[config.mk]
export PLATFORM = asap7
export DESIGN_NAME = pipeline_arbiter
export DESIGN_NICKNAME = d
export VERILOG_FILES = /design/src/rtl/pipeline_arbiter_pkg.sv /design/src/rtl/pipeline_arbiter_tag_shift.sv /design/src/rtl/pipeline_arbiter.sv
export SDC_FILE = /design/constraint.sdc
export NUM_CORES = 1
export LEC_CHECK = 0
export BUFFER_PORTS_ARGS = -buffer_cell BUFx3_ASAP7_75t_R
export CAP_MARGIN = 20
export CORE_UTILIZATION = 30
export CORNER = TC
export CTS_CLUSTER_DIAMETER = 25
export DETAILED_ROUTE_END_ITERATION = 16
export PLACE_DENSITY = 0.54
export SLEW_MARGIN = 20
export SYNTH_ARGS = -nofsm -noshare
export SYNTH_HDL_FRONTEND = slang
export SYNTH_SLANG_ARGS = --single-unit
[constraint.sdc]
# times in ps, capacitances in fF
create_clock -name clock -period 310 [get_ports clock]
set_input_delay 0 -clock clock [delete_from_list [all_inputs] [get_ports clock]]
set_output_delay 0 -clock clock [all_outputs]
set_load 2 [all_outputs]
[src/rtl/pipeline_arbiter_pkg.sv]
// Shared widths and operand packing for the two-requester pipelined-datapath arbiter.
package pipeline_arbiter_pkg;

    localparam int OP_W         = 3;
    localparam int RES_W        = 8;
    localparam int OPS_W        = 4 * OP_W;
    localparam int OP_A_LSB     = 9;
    localparam int OP_B_LSB     = 6;
    localparam int OP_C_LSB     = 3;
    localparam int OP_D_LSB     = 0;
    localparam int PIPE_LAT_DEF = 2;
    localparam int CNT_W        = 4;

    function automatic logic [OP_W-1:0] op_field(input logic [OPS_W-1:0] ops, input int lsb);
        return ops[lsb +: OP_W];
    endfunction

endpackage

[src/rtl/pipeline_arbiter_tag_shift.sv]
// Valid/id delay line that follows each issued operation through the shared datapath.
module tag_shift #(
    parameter int DEPTH = 3,
    parameter int ID_W  = 1
) (
    input  logic            clock_i,
    input  logic            reset_i,
    input  logic            vld_i,
    input  logic [ID_W-1:0] id_i,
    output logic            vld_o,
    output logic [ID_W-1:0] id_o
);

    logic [DEPTH-1:0]           vld_q, vld_d;
    logic [DEPTH-1:0][ID_W-1:0] id_q, id_d;

    always_comb begin
        vld_d = {vld_q[DEPTH-2:0], vld_i};
        id_d  = {id_q[DEPTH-2:0], id_i};
    end

    always_ff @(posedge clock_i) begin
        if (reset_i) begin
            vld_q <= '0;
            id_q  <= '0;
        end else begin
            vld_q <= vld_d;
            id_q  <= id_d;
        end
    end

    assign vld_o = vld_q[DEPTH-1];
    assign id_o  = id_q[DEPTH-1];

endmodule

[src/rtl/pipeline_arbiter.sv]
// Round-robin arbiter feeding a fixed-latency shared datapath and routing results back by tag.
module pipeline_arbiter
    import pipeline_arbiter_pkg::*;
#(
    parameter int PIPE_LAT = PIPE_LAT_DEF
) (
    input  logic             clock,
    input  logic             reset,
    input  logic             req0_valid,
    input  logic [OPS_W-1:0] req0_ops,
    output logic             req0_ready,
    input  logic             req1_valid,
    input  logic [OPS_W-1:0] req1_ops,
    output logic             req1_ready,
    output logic [OP_W-1:0]  pipe_a,
    output logic [OP_W-1:0]  pipe_b,
    output logic [OP_W-1:0]  pipe_c,
    output logic [OP_W-1:0]  pipe_d,
    input  logic [RES_W-1:0] pipe_y,
    output logic             rsp0_valid,
    output logic [RES_W-1:0] rsp0_y,
    output logic             rsp1_valid,
    output logic [RES_W-1:0] rsp1_y,
    output logic [CNT_W-1:0] in_flight,
    output logic             idle
);

    logic             last_grant_q, last_grant_d;
    logic [OPS_W-1:0] ops_q, ops_d;
    logic             rsp0_valid_q, rsp0_valid_d, rsp1_valid_q, rsp1_valid_d;
    logic [RES_W-1:0] rsp0_y_q, rsp0_y_d, rsp1_y_q, rsp1_y_d;
    logic [CNT_W-1:0] in_flight_q, in_flight_d;
    logic             grant0, grant1, issue, rsp_any;
    logic             fin_vld;
    logic [0:0]       fin_id;

    // last_grant_q==1 means requester 1 was served last, so requester 0 wins a tie
    always_comb begin
        grant0 = !reset && req0_valid && (!req1_valid || last_grant_q);
        grant1 = !reset && req1_valid && (!req0_valid || !last_grant_q);
        issue  = grant0 || grant1;
        rsp_any = rsp0_valid_q || rsp1_valid_q;

        last_grant_d = issue ? grant1 : last_grant_q;
        ops_d        = grant1 ? req1_ops : (grant0 ? req0_ops : '0);

        rsp0_valid_d = fin_vld && (fin_id == 1'b0);
        rsp1_valid_d = fin_vld && (fin_id == 1'b1);
        rsp0_y_d     = rsp0_valid_d ? pipe_y : rsp0_y_q;
        rsp1_y_d     = rsp1_valid_d ? pipe_y : rsp1_y_q;

        in_flight_d = in_flight_q;
        if (issue && !rsp_any && in_flight_q != '1)
            in_flight_d = in_flight_q + CNT_W'(1);
        else if (!issue && rsp_any && in_flight_q != '0)
            in_flight_d = in_flight_q - CNT_W'(1);
    end

    tag_shift #(
        .DEPTH(PIPE_LAT + 1),
        .ID_W (1)
    ) u_tag_shift (
        .clock_i(clock),
        .reset_i(reset),
        .vld_i  (issue),
        .id_i   (grant1),
        .vld_o  (fin_vld),
        .id_o   (fin_id)
    );

    always_ff @(posedge clock) begin
        if (reset) begin
            last_grant_q <= 1'b1;
            ops_q        <= '0;
            rsp0_valid_q <= 1'b0;
            rsp1_valid_q <= 1'b0;
            rsp0_y_q     <= '0;
            rsp1_y_q     <= '0;
            in_flight_q  <= '0;
        end else begin
            last_grant_q <= last_grant_d;
            ops_q        <= ops_d;
            rsp0_valid_q <= rsp0_valid_d;
            rsp1_valid_q <= rsp1_valid_d;
            rsp0_y_q     <= rsp0_y_d;
            rsp1_y_q     <= rsp1_y_d;
            in_flight_q  <= in_flight_d;
        end
    end

    assign req0_ready = grant0;
    assign req1_ready = grant1;
    assign pipe_a     = op_field(ops_q, OP_A_LSB);
    assign pipe_b     = op_field(ops_q, OP_B_LSB);
    assign pipe_c     = op_field(ops_q, OP_C_LSB);
    assign pipe_d     = op_field(ops_q, OP_D_LSB);
    assign rsp0_valid = rsp0_valid_q;
    assign rsp1_valid = rsp1_valid_q;
    assign rsp0_y     = rsp0_y_q;
    assign rsp1_y     = rsp1_y_q;
    assign in_flight  = in_flight_q;
    assign idle       = (in_flight_q == '0) && !req0_valid && !req1_valid;

endmodule

Word-level counts from Yosys, hierarchy flattened:

Index checks and enable logic that the tools add are counted.

* $add $sub $neg: 2
* reduce and logical (&&, ||, !) cells: 25
* eq/ne operators: 1
* bitwise operators: 1
* mux-type cells: 4

Operators by type and width (count)
* $mux 12: 2
* $logic_and 1x1->1: 12
* $mux 4: 2
* $logic_not 1->1: 6
* $add 4x1->4 const B: 1
* $logic_not 4->1: 1
* $logic_or 1x1->1: 4
* $ne 4x4->1 const B: 1
* $reduce_bool 4->1: 1
* $sub 4x1->4 const B: 1
* $reduce_bool 2->1: 1
* $not 1->1: 1

* register bits after elaboration: 41
* bits of input ports: 36
* output and inout bits: 37
* logic and storage cells: 44

Logic depth before layout (Yosys ltp):

Gate-level depths: netlist of run 1.

* depth in word-level cells: 9
* depth in mapped cells: 9
* gate-level depth less buffers: 7

By module:

Synthesis of run 1 repeated with hierarchy kept, for this count alone.

* cells, all modules: 176
* area total of the unflattened synthesis: 23.838 µm²

By module, submodules not included
* pipeline_arbiter: cells an instance 161, seq. area each 10.206 µm², area each 21.301 µm², instances 1
* tag_shift: cells an instance 15, seq. area each 1.750 µm², area each 2.537 µm², instances 1

Least setup slack after synthesis of run 1:

No wires, ideal clock.

* path type: register -> register
* start: reg in_flight_q[1] (netlist: in_flight[1])
* end: reg in_flight_q[2] (netlist: in_flight[2])
* slack: 18.4 ps
* data arrival time: 285.8 ps
* cell stages (with the launch flop): 9
* data required time: 304.2 ps
* library setup time: 5.8 ps
* period minus slack after synthesis: 291.6 ps
* path buffers: 1
* path through: DFFHQNx1 OR4x1 AND4x2 BUFx6f FAx1 INVx1 OA31x2 OA221x2 OA21x2

* longest elaborated chain between the ends: 3
* elaborated cells on any way between the ends: 9
* those cells by class: add/sub (2); eq/ne (1); mux (2); reduce/logical (4)

Ends and longest elaborated chain
* start, declared: line pipeline_arbiter.sv:32 `logic [CNT_W-1:0] in_flight_q, in_flight_d;`
* start signal, assigned: line pipeline_arbiter.sv:87 `in_flight_q <= in_flight_d;`
* $sub 4x1->4 (tied with other cells): line pipeline_arbiter.sv:56 `in_flight_d = in_flight_q - CNT_W'(1);`
* $mux 4 (tied with other cells): line pipeline_arbiter.sv:55 `else if (!issue && rsp_any && in_flight_q != '0)`
* $mux 4 or $reduce_bool 2->1 (tied branches)

Parallel ways exist; a longest one is shown, timed or not. The select of a mux whose other input is x is not followed.
A chain may end at the register's enable or synchronous reset.

Worst setup path after layout of run 1:

* start: reg rsp0_valid_q (netlist: rsp0_valid)
* end: reg in_flight_q[2] (netlist: in_flight[2])

* longest elaborated chain between the ends: 5
* elaborated cells on any way between the ends: 8
* those cells by class: mux (1); reduce/logical (7)

Ends and longest elaborated chain
* start, declared: line pipeline_arbiter.sv:30 `logic rsp0_valid_q, rsp0_valid_d, rsp1_valid_q, rsp1_valid_d;`
* start signal, assigned: line pipeline_arbiter.sv:83 `rsp0_valid_q <= rsp0_valid_d;`
* $logic_or 1x1->1 (*): line pipeline_arbiter.sv:42 `rsp_any = rsp0_valid_q || rsp1_valid_q;`
* $logic_not 1->1: line pipeline_arbiter.sv:53 `if (issue && !rsp_any && in_flight_q != '1)`
* $logic_and 1x1->1 (2 in series): line pipeline_arbiter.sv:53
* $mux 4 or $reduce_bool 2->1 (tied branches)

Mark *: on every way between the ends. The rest lies on a longest branch, timed or not.

==> impl.org, run 1 <==
** Floorplan
- Initial Util :: 31.29%
- Ports placed on the boundary :: 73
- Overall die area :: 120.1 um^2
- Measured along the x axis, the die boundary spans 10.96 um.
- In this run the standard cell core region covers 76.98 um^2.
- Die Y-Extent :: 10.96 um
- Number of rows created at floorplan :: 32

** STA
- Setup violations remaining at the end of the flow were counted as 0.
- Hold is met by 3.964 ps.
- The worst pin sits at a relative slew slack of 71.03%.
- Counting I/O delays and the setup requirement, the final critical path takes 295.2 ps.
- Final worst-path cycle share :: 95.24%
- Between clock sinks in the finished design, the worst skew comes to 5.257 ps.
- RSZ-0062 raised after global routing :: false
- At the pin with the least slew margin, the transition time is 92.72 ps.
- Final setup slack of the worst path :: 14.76 ps
- Slew Limit Fails :: 0
- Sum of negative setup slack :: 0 ps
- Based on the critical path, the design can be clocked at up to 3387 MHz.
- Number of failing hold endpoints at the final stage :: 0

** Synth
- Commonest register cell after synthesis :: DFFHQNx1_ASAP7_75t_R
- Sorting the synthesized cells by area gives the leading types as DFFHQNx1_ASAP7_75t_R, OA211x2_ASAP7_75t_R, INVx1_ASAP7_75t_R.
- Summing the sequential cell areas from Yosys gives 49.64% of the chip area.
- Summing every instance area after synthesis gives 24.09 um^2.
- Per-instance average area after synthesis :: 0.1361 um^2
- Counting distinct cell types in the post-synthesis netlist gives 28.
- Yosys reg bits :: 41
- Number of warnings reported in the yosys synthesis log :: 1
- Portion of synthesized cell area occupied by the leading cell type :: 49.64%
- The cell count after synthesis came out at 177.
- In the synthesized netlist the async set-or-reset flop fraction comes to 0%.
- The number of nets in the synthesized netlist is 214.
- Library cell occupying the most area in the post-synthesis netlist :: DFFHQNx1_ASAP7_75t_R

** Worst setup path
- Startpoint types :: register
- Library cell contributing the largest single delay on the critical path :: DFFHQNx1_ASAP7_75t_R
- Data arrival at the endpoint of the critical path :: 338 ps
- Family with the most delay on the worst path :: simple AND/OR/NAND/NOR gates
- The worst setup path is captured at a register.
- Origin of the critical flop-to-flop path :: rsp0_valid
- In this run the worst path has a maximum fanout of 7.
- The number of buffers and inverters on the critical path is 1.
- Worst setup path start :: rsp0_valid
- CP peak stage delay :: 68 ps
- Crit path kind :: register to register
- The signal on the critical path passes through AND2x2, AND4x2, FAx1, INVx1, OA31x2, OA221x2, OA21x2.
- The setup check on the worst reg-to-reg path leaves a slack of 15 ps.
- Worst Path Required :: 353 ps

** GRT
- Entering global routing, the biggest net connects 26 pins.
- Number of global-route vias before repair :: 2,107
- GRT Total Usage :: 5.952%
- Summed over all layers, the global routing overflow is 0.
- Wire length of the first global-routing pass :: 932 um

** Layout
- 0 antenna diodes ended up in the layout.
- Leading cell type in the layout, fill and taps excluded :: BUFx2_ASAP7_75t_R
- After the last flow step, the layout net total stands at 372.
- Leaving out fill and tap cells, the most frequent cells in the layout are BUFx2_ASAP7_75t_R, BUFx3_ASAP7_75t_R, DFFHQNx1_ASAP7_75t_R.
- The post-route netlist has 60.12% of its cells at a drive strength greater than 1.
- Compared with the post-synthesis result, the final layout area differs by 60.47%.

** CTS
- Later-pin clock latency in the skew report :: 54 ps
- Setup bufs post-CTS :: 0
- The clock drives 41 sinks.
- Clock transition time at the flip-flop clock pins of the worst setup and hold paths :: 39 ps
- Clock root buffer :: BUFx2_ASAP7_75t_R
- TritonCTS built the clock tree.
- Count of H-tree levels built during CTS :: 2
- In this run the deepest clock path goes through 2 buffers.
- The number of clock buffers added by TritonCTS is 5.

** Drt
- Iteration-0 DRC Markers :: 40
- Final ANT Viol Nets :: 0
- Drt via density :: 5.345
- The final layout contains routed wiring with a total length of 569 um.
- Residual DRC :: 0
- Number of iterations in the first detailed-routing pass :: 3
- After detailed routing, the average wire length per cell comes to 1.423 um.
- For this block, the via count after detailed routing is 2,138.

** Placed design
- Half-perimeter wire length after placement :: 373.9 um
- Routability-driven placement finished with a final weighted congestion of 0.5282.
- Setup slack at placement :: 19.90 ps
- Total of buffers placed on input and output ports :: 72

** Power and ir drop
- Leakage power :: 36.83 nW
- In this run the power density over the cells is 8763 nW/um^2.
- The worst-case IR drop observed on VDD is 2.199 mV.

** Worst hold path
- Worst hold path type :: primary input to register
- Worst hold start :: pipe_y[6]

** Run status
- The run finished with clean final reports.

** Flow run
- The tool flagged a number of max-cap violations equal to 0.
## worst reg2reg max path: stages, from the launching register on
cell and delay (ps):
DFFHQNx1_ASAP7_75t_R 68, AND2x2_ASAP7_75t_R 33, AND4x2_ASAP7_75t_R 54, FAx1_ASAP7_75t_R 36, INVx1_ASAP7_75t_R 19, OA31x2_ASAP7_75t_R 31, OA221x2_ASAP7_75t_R 21, OA21x2_ASAP7_75t_R 20
## sequential cells by signal, indices dropped and copies added, names as in the netlist, 2 cells and up
register and cells:
u_tag_shift.vld_q 3, u_tag_shift.id_d 2, ops_q 12, rsp1_y 8, in_flight 4, rsp0_y 8
## per-stage QoR
stage	total power, mW	util (%)	cells	cell area [um^2]
after floorplan	0.2095	-	177	24.09
after global routing	0.3485	50.21	400	38.65
final	0.3387	50.21	400	38.65
after CTS	0.3394	50.02	398	38.51
after detailed placement	0.2327	41.12	307	31.65
after global placement	0.2326	41.12	307	31.65
## layer usage
metal	global-route usage [%]	up-vias	wire length [um]
M7	0	-	0
M6	0	0	0
M5	2.070	0	21
M4	3.988	30	72
M3	10.93	130	249
M2	12.33	1067	225
M1	-	911	-
## cells in the mapped netlist (2+ instances only)
library cell	instances
BUFx2_ASAP7_75t_R	7
INVx1_ASAP7_75t_R	37
OR3x1_ASAP7_75t_R	2
AO21x1_ASAP7_75t_R	9
AND4x2_ASAP7_75t_R	2
OA211x2_ASAP7_75t_R	19
OR2x2_ASAP7_75t_R	2
BUFx6f_ASAP7_75t_R	3
NAND2x1_ASAP7_75t_R	11
AO32x1_ASAP7_75t_R	12
DFFHQNx1_ASAP7_75t_R	41
NOR2x1_ASAP7_75t_R	9
OAI21x1_ASAP7_75t_R	2
AOI21x1_ASAP7_75t_R	3
AND2x2_ASAP7_75t_R	5
## path summary, 6_finish.rpt
kind              cells after the start                   to
setup / recovery                      7         in_flight[2]
hold / removal                        4            rsp0_y[6]
setup reg to reg                      7         in_flight[2]
hold reg to reg                       1  u_tag_shift.id_d[2]
## what timing repair did
item / CTS / global route
setup endpoints to repair: 0 / 0
resized for setup: 0 / 0
hold buffers: 83 / 2
hold endpoints to repair: 38 / 2
## where the power goes
group	total, mW	switching [mW]	internal [mW]	leakage, nW
logic	0.0773	0.0318	0.0455	26.8
clock network	0.0941	0.0525	0.0416	0.921
registers	0.167	0.00311	0.164	9.15
total	0.339	0.0874	0.251	36.8
## cell type report
cell class | count | area (um^2)
flip-flops and latches | 41 | 11.96
inverters | 38 | 1.677
well taps | 64 | 1.866
repair buffers | 162 | 12.93
multi-input cells | 87 | 9.419
clock buffers | 8 | 0.8019
fillers | 393 | 38.33
## cells by family after synthesis
logic type / Yosys count / share of synthesized area [%]
fa+ha+maj: 1 / 0.8475
flops: 41 / 49.64
compound gates: 50 / 24.58
buf+inv: 49 / 11.26
simple gates: 36 / 13.68
No activity file was read; power rests on OpenSTA's default activity.
==> run 2, diff against run 1 <==
CORE_UTILIZATION = 49   (was 30)
PLACE_DENSITY = 0.8   (was 0.54)
==> impl.org, run 2 (synthesized netlist as in run 1, its figures left out) <==
** Floorplan
- The number of core rows is 25 (-22%).
- The initial core utilization came to 51.23% (+20 points).
- The total I/O pin count came to 73 (unchanged).
- Overall die area :: 81.20 um^2 (-32%)
- The die outline height came to 9.011 um (-18%).
- The die width came to 9.011 um (-18%).
- Core Box Area :: 47.02 um^2 (-39%)

** CTS
- The number of buffers on the longest clock path came to 2 (unchanged).
- The clock latency on the worst-skew pair came to 54 ps (about the same).
- Post-CTS sizing :: 0 (unchanged)
- The root buffer cell chosen for the clock tree is BUFx2_ASAP7_75t_R.
- The register clock-pin slew on the reported worst setup and hold paths came to 37 ps (-3 ps).
- TritonCTS Buffers :: 5 (unchanged)
- TritonCTS built the clock tree.
- Count of H-tree levels built during CTS :: 2 (unchanged)
- Setup bufs post-CTS :: 0 (unchanged)
- The number of hold buffers added after CTS was 83 (unchanged).
- Clock Sinks :: 41 (unchanged)

** Power and ir drop
- The switching part of the total was 25.28% (-0.54 points).
- Clock share of power :: 28.2% (+0.4 points)
- Max VDD drop :: 2.862 mV (+30%)
- Sequential group share of total power :: 48.8% (-0.6 points)
- Total power per unit cell area :: 8993 nW/um^2 (+2.6%)
- The logic gate share of total power is 23.0% (+0.2 points).
- The design internal power came to 0.2563 mW (+2.0%).
- Switching pwr :: 0.08669 mW (-0.84%)
- Leakage power :: 36.69 nW (-0.36%)

** GRT
- The residual overflow from global routing is 0 (unchanged).
- The global-route total usage across every layer came to 10.21% (+4.3 points).
- The first-pass GRT wire length came to 1.016 mm (+9.0%).
- Pin count of the biggest net entering global routing :: 26 (unchanged)
- Number of global-route vias before repair :: 2,186 (+3.7%)

** STA
- Minimum clock period after layout :: 280.1 ps (-15.19 ps)
- The transition at the pin with the smallest max-transition slack came to 97.88 ps (+5.165 ps).
- Worst Skew :: 6.398 ps (+1.140 ps)
- Hold slack final :: 5.400 ps (+1.436 ps)
- Setup-failing EPs final :: 0 (unchanged)
- Setup repair after global routing left no endpoint under its margin.
- Final worst-path cycle share :: 90.34% (-4.9 points)
- The remaining max-slew budget at the tightest pin came to 69.41% (-1.6 points).
- Number of failing hold endpoints at the final stage :: 0 (unchanged)
- The number of max-slew violations in the final report was 0 (unchanged).
- The final setup TNS came to 0 ps (unchanged).
- The maximum clock frequency came to 3571 MHz (+5.4%).

** Layout
- Synth-to-layout area growth :: 58.35%
- The fraction of final layout cells sized beyond drive strength 1 was 59.88% (-0.24 points).
- Largest register by flop count :: ops_q
- Leaving out fill and tap cells, the most frequent cells in the layout are BUFx2_ASAP7_75t_R, BUFx3_ASAP7_75t_R, DFFHQNx1_ASAP7_75t_R.
- The number of flip-flops under the largest register name is 12 (unchanged).
- The number of inserted filler cells in the final layout is 209 (-47%).
- The summed area of non-filler cells in the final layout is 38.14 um^2 (-1.3%).
- Antenna Diode Count :: 0 (unchanged)
- Leading cell type in the layout, fill and taps excluded :: BUFx2_ASAP7_75t_R
- Final net count :: 370 (-0.54%)
- The final cell count without fillers came to 384 (-4.0%).

** Worst setup path
- Maximum fanout encountered on the critical timing path :: 6 (-1)
- Startpoint types :: register
- Crit path kind :: register to register
- The worst endpoint data arrival time was 333 ps (-5 ps).
- The data required time of the critical path is 363 ps (+11 ps).
- The worst setup path is captured at a register.

** Run status
- Result of the run :: finished, final reports clean

** Drt
- Residual DRC :: 0 (unchanged)
- Iteration-0 DRC Markers :: 43 (+7.5%)
- The routed wire length per instance came to 1.648 um (+16%).
- Post-Route WL :: 633 um (+11%)
- DR vias :: 2,247 (+5.1%)
- The number of optimization iterations in the first detailed-route pass was 4 (+1).
- The number of vias per cell after detailed routing came to 5.852 (+9.5%).
- Final ANT Viol Nets :: 0 (unchanged)

** Placed design
- The routability congestion estimate from global placement is 0.5433 (+2.9%).
- Placed instance area :: 31.24 um^2 (-1.3%)
- The number of placed cells counting well taps is 293 (-4.6%).
- Total of buffers placed on input and output ports :: 72 (unchanged)
- The estimated wirelength of the detail-placed design is 356.6 um (-4.6%).

** Flow run
- The number of maximum-capacitance constraint violations came to 0 (unchanged).

** Worst hold path
- Worst hold path type :: primary input to register
[run 2: changes by cell type in the layout (fill, tap and decap cells not counted), sizes merged]
cell and delta:
BUF -2
[run 2: routing by layer]
metal	global-route usage (%)	vias to the layer above	share of wire, %	wire length (um)
M7	0	-	0	0
M6	0	0	0	0
M5	4.144	0	5.2	33
M4	6.042	39	14	90
M3	20.99	166	50	316
M2	18.81	1134	30	192
M1	-	908	-	-
[run 2: stage by stage]
stage	util [%]	power (mW)	worst slack, ps
2_1_floorplan	-	0.2095	18.36
3_3_place_gp	66.45	0.2323	44.29
3_5_place_dp	66.45	0.2329	39.64
4_1_cts	81.12	0.3407	32.22
5_1_grt	81.12	0.3515	20.13
6_report	81.12	0.3430	29.95
[run 2: cell type report]
class	count	area (um^2)	area share [%]
clock buffer	8	0.8456	2.217
inverter	38	1.677	4.396
multi-input combinational	87	9.419	24.69
sequential	41	11.96	31.35
tap	50	1.458	3.823
timing repair buffer	160	12.79	33.52
[run 2: worst paths after layout]
kind	startpoint	to	slack (ps)	depth (start not counted)
max reg2reg	in_flight[3]	in_flight[2]	30	7
min	reset	in_flight[0]	5	4
max	in_flight[3]	in_flight[2]	30	7
min reg2reg	u_tag_shift.id_d[2]	u_tag_shift.id_o	44	1
[run 2: power by group through the flow]
stage	clock network, mW	registers (mW)	logic, mW
2_1_floorplan	0	0.175	0.0344
3_5_place_dp	0	0.174	0.0585
6_report	0.0967	0.168	0.0788
5_1_grt	0.102	0.168	0.0818
3_3_place_gp	0	0.174	0.0580
4_1_cts	0.0964	0.167	0.0769
[run 2: worst max-delay path, stage by stage (launching register included)]
cell and delay [ps]:
DFFHQNx1_ASAP7_75t_R 75, OR4x1_ASAP7_75t_R 42, AND4x2_ASAP7_75t_R 22, FAx1_ASAP7_75t_R 34, INVx1_ASAP7_75t_R 19, OA31x2_ASAP7_75t_R 32, OA221x2_ASAP7_75t_R 32, OA21x2_ASAP7_75t_R 24
==> run 3, diff against run 2 <==
CORE_UTILIZATION = 51   (was 49)
CTS_BUF_LIST = BUFx8_ASAP7_75t_R   (was unset)
PLACE_DENSITY = 0.83   (was 0.8)
==> impl.org, run 3 (synthesized netlist as in run 1, its figures left out) <==
** Run status
- Result of the run :: finished, final reports clean

** CTS
- The clock latency on the worst-skew pair is 47 ps (-7 ps).
- Clock tree from TritonCTS :: done
- The register clock-pin slew on the reported worst setup and hold paths is 17 ps (-19 ps).
- The number of buffers inserted during clock tree synthesis is 5 (unchanged).
- Setup bufs post-CTS :: 0 (unchanged)
- CTS max path bufs :: 2 (unchanged)
- The H-tree level count came to 2 (unchanged).
- The total clock sinks was 41 (unchanged).
- The count of instances resized after the clock tree is built was 0 (unchanged).
- Clock root buffer :: BUFx8_ASAP7_75t_R

** Worst setup path
- Worst setup path start :: in_flight[3]
- The critical path is of the register to register type.
- In this run the critical register-to-register path is captured at in_flight[2].
- Family with the most delay on the worst path :: compound AO/OA/AOI/OAI gates
- The flop-to-flop setup slack came to 30 ps (about the same).
- Origin of the critical flop-to-flop path :: in_flight[3]
- R2r worst-path depth :: 7 (unchanged)
- The largest individual stage delay along the critical path comes from the cell DFFHQNx1_ASAP7_75t_R.
- CP peak stage delay :: 69 ps (-6 ps)
- Worst Path Required :: 354 ps (-9 ps)
- Traced cell by cell, the critical path runs through OR4x1, AND4x2, FAx1, INVx1, OA31x2, OA221x2, OA21x2.
- The worst endpoint data arrival time was 324 ps (-9 ps).
- Startpoint types :: register
- Maximum fanout encountered on the critical timing path :: 6 (unchanged)
- STA classifies the critical path endpoint as a register.
- The buffer and inverter count on the worst path came to 1 (unchanged).

** Worst hold path
- Hold EP :: rsp1_y[3]
- Worst hold start :: pipe_y[3]
- In this run the worst hold path is classified as primary input to register.
- Hold Crit Depth :: 3 (-1)

** STA
- Final worst-path cycle share :: 90.32% (about the same)
- The final setup skew came to 2.227 ps (-4.171 ps).
- Setup repair after global routing left no endpoint under its margin.
- Number of failing hold endpoints at the final stage :: 0 (unchanged)
- Slew Limit Fails :: 0 (unchanged)
- Sum of negative setup slack :: 0 ps (unchanged)
- Top achievable clock speed :: 3571 MHz (about the same)
- The worst slack on hold paths came to 0.4130 ps (-4.987 ps).
- The remaining max-slew budget at the tightest pin is 69.82% (+0.41 points).
- Minimum clock period after layout :: 280.0 ps (-0.05950 ps)
- Transition time at the pin with the least slew margin :: 96.58 ps (-1.306 ps)
- Final setup slack of the worst path :: 30.01 ps (+0.05950 ps)
- The final count of negative-setup-slack endpoints was 0 (unchanged).

** Placed design
- Total of buffers placed on input and output ports :: 72 (unchanged)
- Setup slack at placement :: 36.86 ps (-2.780 ps)
- Placed instance area :: 31.24 um^2 (unchanged)
- Cell total after placement :: 293 (unchanged)
- Routability congestion estimate :: 0.4984 (-8.3%)
- Half-perimeter wire length after placement :: 360.2 um (+1.0%)

** Drt
- The number of optimization iterations in the first detailed-route pass was 3 (-1).
- Drt via density :: 5.926 (+1.3%)
- Post-Route WL :: 611 um (-3.5%)
- DR vias :: 2,157 (-4.0%)
- The detailed router used layers up to and including M5.
- M2 wire length :: 184 um (-4.2%)
- Iteration-0 DRC Markers :: 40 (-7.0%)
- M4 wire length :: 72 um (-20%)
- Residual DRC :: 0 (unchanged)
- Final ANT Viol Nets :: 0 (unchanged)
- The routed wire length per instance came to 1.679 um (+1.8%).
- DR WL M3 :: 312 um (-1.3%)

** Power and ir drop
- The static leakage power is 35.69 nW (-2.7%).
- Max VDD drop :: 3.893 mV (+36%)
- Sequential group share of total power :: 47.4% (-1.4 points)
- The switching part of the total is 25.39% (+0.12 points).
- The portion of total power attributed to the clock network was 31.9% (+3.7 points).
- The logic gate share of total power is 20.8% (-2.2 points).
- Total power per unit cell area :: 9681 nW/um^2 (+7.7%)
- Internal power consumption :: 0.2666 mW (+4.0%)
- Total power :: 0.3574 mW (+4.2%)
- The net switching power of the design is 0.09075 mW (+4.7%).

** Layout
- The final standard cell utilization of the core was 80.38% (-0.74 points).
- The fraction of final layout cells sized beyond drive strength 1 is 57.32% (-2.6 points).
- Ranked by flip-flop count, first place goes to ops_q.
- The summed area of non-filler cells in the final layout was 36.92 um^2 (-3.2%).
- From synthesis to final layout, the design area changed by 53.27%.
- Antenna Diode Count :: 0 (unchanged)
- The library cells used most frequently in the layout, excluding fill and tap cells, are BUFx3_ASAP7_75t_R, BUFx2_ASAP7_75t_R, DFFHQNx1_ASAP7_75t_R.
- The final cell count without fillers was 364 (-5.2%).
- The library cell used most frequently in the layout, excluding fill and tap cells, is BUFx3_ASAP7_75t_R.
- The number of inserted filler cells in the final layout came to 192 (-8.1%).
- The number of nets in the finished design was 350 (-5.4%).
- The number of flip-flops under the largest register name came to 12 (unchanged).

** GRT
- The number of global-route vias before repair was 2,199 (+0.59%).
- Pin count of the biggest net entering global routing :: 26 (unchanged)
- The first-pass GRT wire length is 998 um (-1.8%).
- GRT Total Usage :: 10.18% (-0.031 points)
- The residual overflow from global routing was 0 (unchanged).

** Floorplan
- Horizontal extent of the die :: 8.872 um (-1.5%)
- Die Y-Extent :: 8.872 um (-1.5%)
- The overall die area came to 78.71 um^2 (-3.1%).
- The initial core utilization was 52.44% (+1.2 points).
- Core Box Area :: 45.93 um^2 (-2.3%)
- Number of rows created at floorplan :: 25 (unchanged)
- The total I/O pin count was 73 (unchanged).

** Flow run
- Maxcap violations :: 0 (unchanged)
-- run 3: changes by cell type in the layout (fill, tap and decap cells not counted), sizes merged --
cell | before | now
INV | 38 | 41
BUF | 168 | 145
-- run 3: layout make-up --
cell class	count	area, um^2	share of cell area [%]
Clock buffer	5	0.8748	2.370
Clock inverter	3	0.2041	0.5529
Inverter	38	1.677	4.542
Multi-Input combinational cell	87	9.419	25.51
Sequential cell	41	11.96	32.39
Tap cell	50	1.458	3.949
Timing Repair Buffer	140	11.33	30.69
-- run 3: routing by layer --
metal	GRT usage [%]	vias to the layer above
M7	0	-
M2	18.45	1087
M1	-	867
M3	21.55	159
M4	4.704	44
M6	0	0
M5	4.873	0
-- run 3: worst reg2reg max path, stage delays in order (launching register included) --
cell and delay, ps:
DFFHQNx1_ASAP7_75t_R 69, OR4x1_ASAP7_75t_R 42, AND4x2_ASAP7_75t_R 22, FAx1_ASAP7_75t_R 37
INVx1_ASAP7_75t_R 19, OA31x2_ASAP7_75t_R 31, OA221x2_ASAP7_75t_R 32, OA21x2_ASAP7_75t_R 24
-- run 3: power groups by stage --
stage | registers [mW] | logic [mW] | clock network, mW
3_5_place_dp | 0.174 | 0.0585 | 0
3_3_place_gp | 0.174 | 0.0579 | 0
2_1_floorplan | 0.175 | 0.0344 | 0
4_1_cts | 0.169 | 0.0725 | 0.113
5_1_grt | 0.170 | 0.0771 | 0.119
6_report | 0.169 | 0.0742 | 0.114
-- run 3: worst max path at each step --
stage	cells past startpoint	slack (ps)	end
after floorplan	8	18	in_flight[2]
after global placement	7	44	in_flight[2]
after detailed placement	7	37	in_flight[2]
after CTS	7	33	in_flight[2]
after global routing	7	20	in_flight[2]
final	7	30	in_flight[2]
-- run 3: repair_timing --
action	CTS	global route
endpoints found under the hold margin	37	3
hold buffers	61	2
endpoints found under the setup margin	0	0
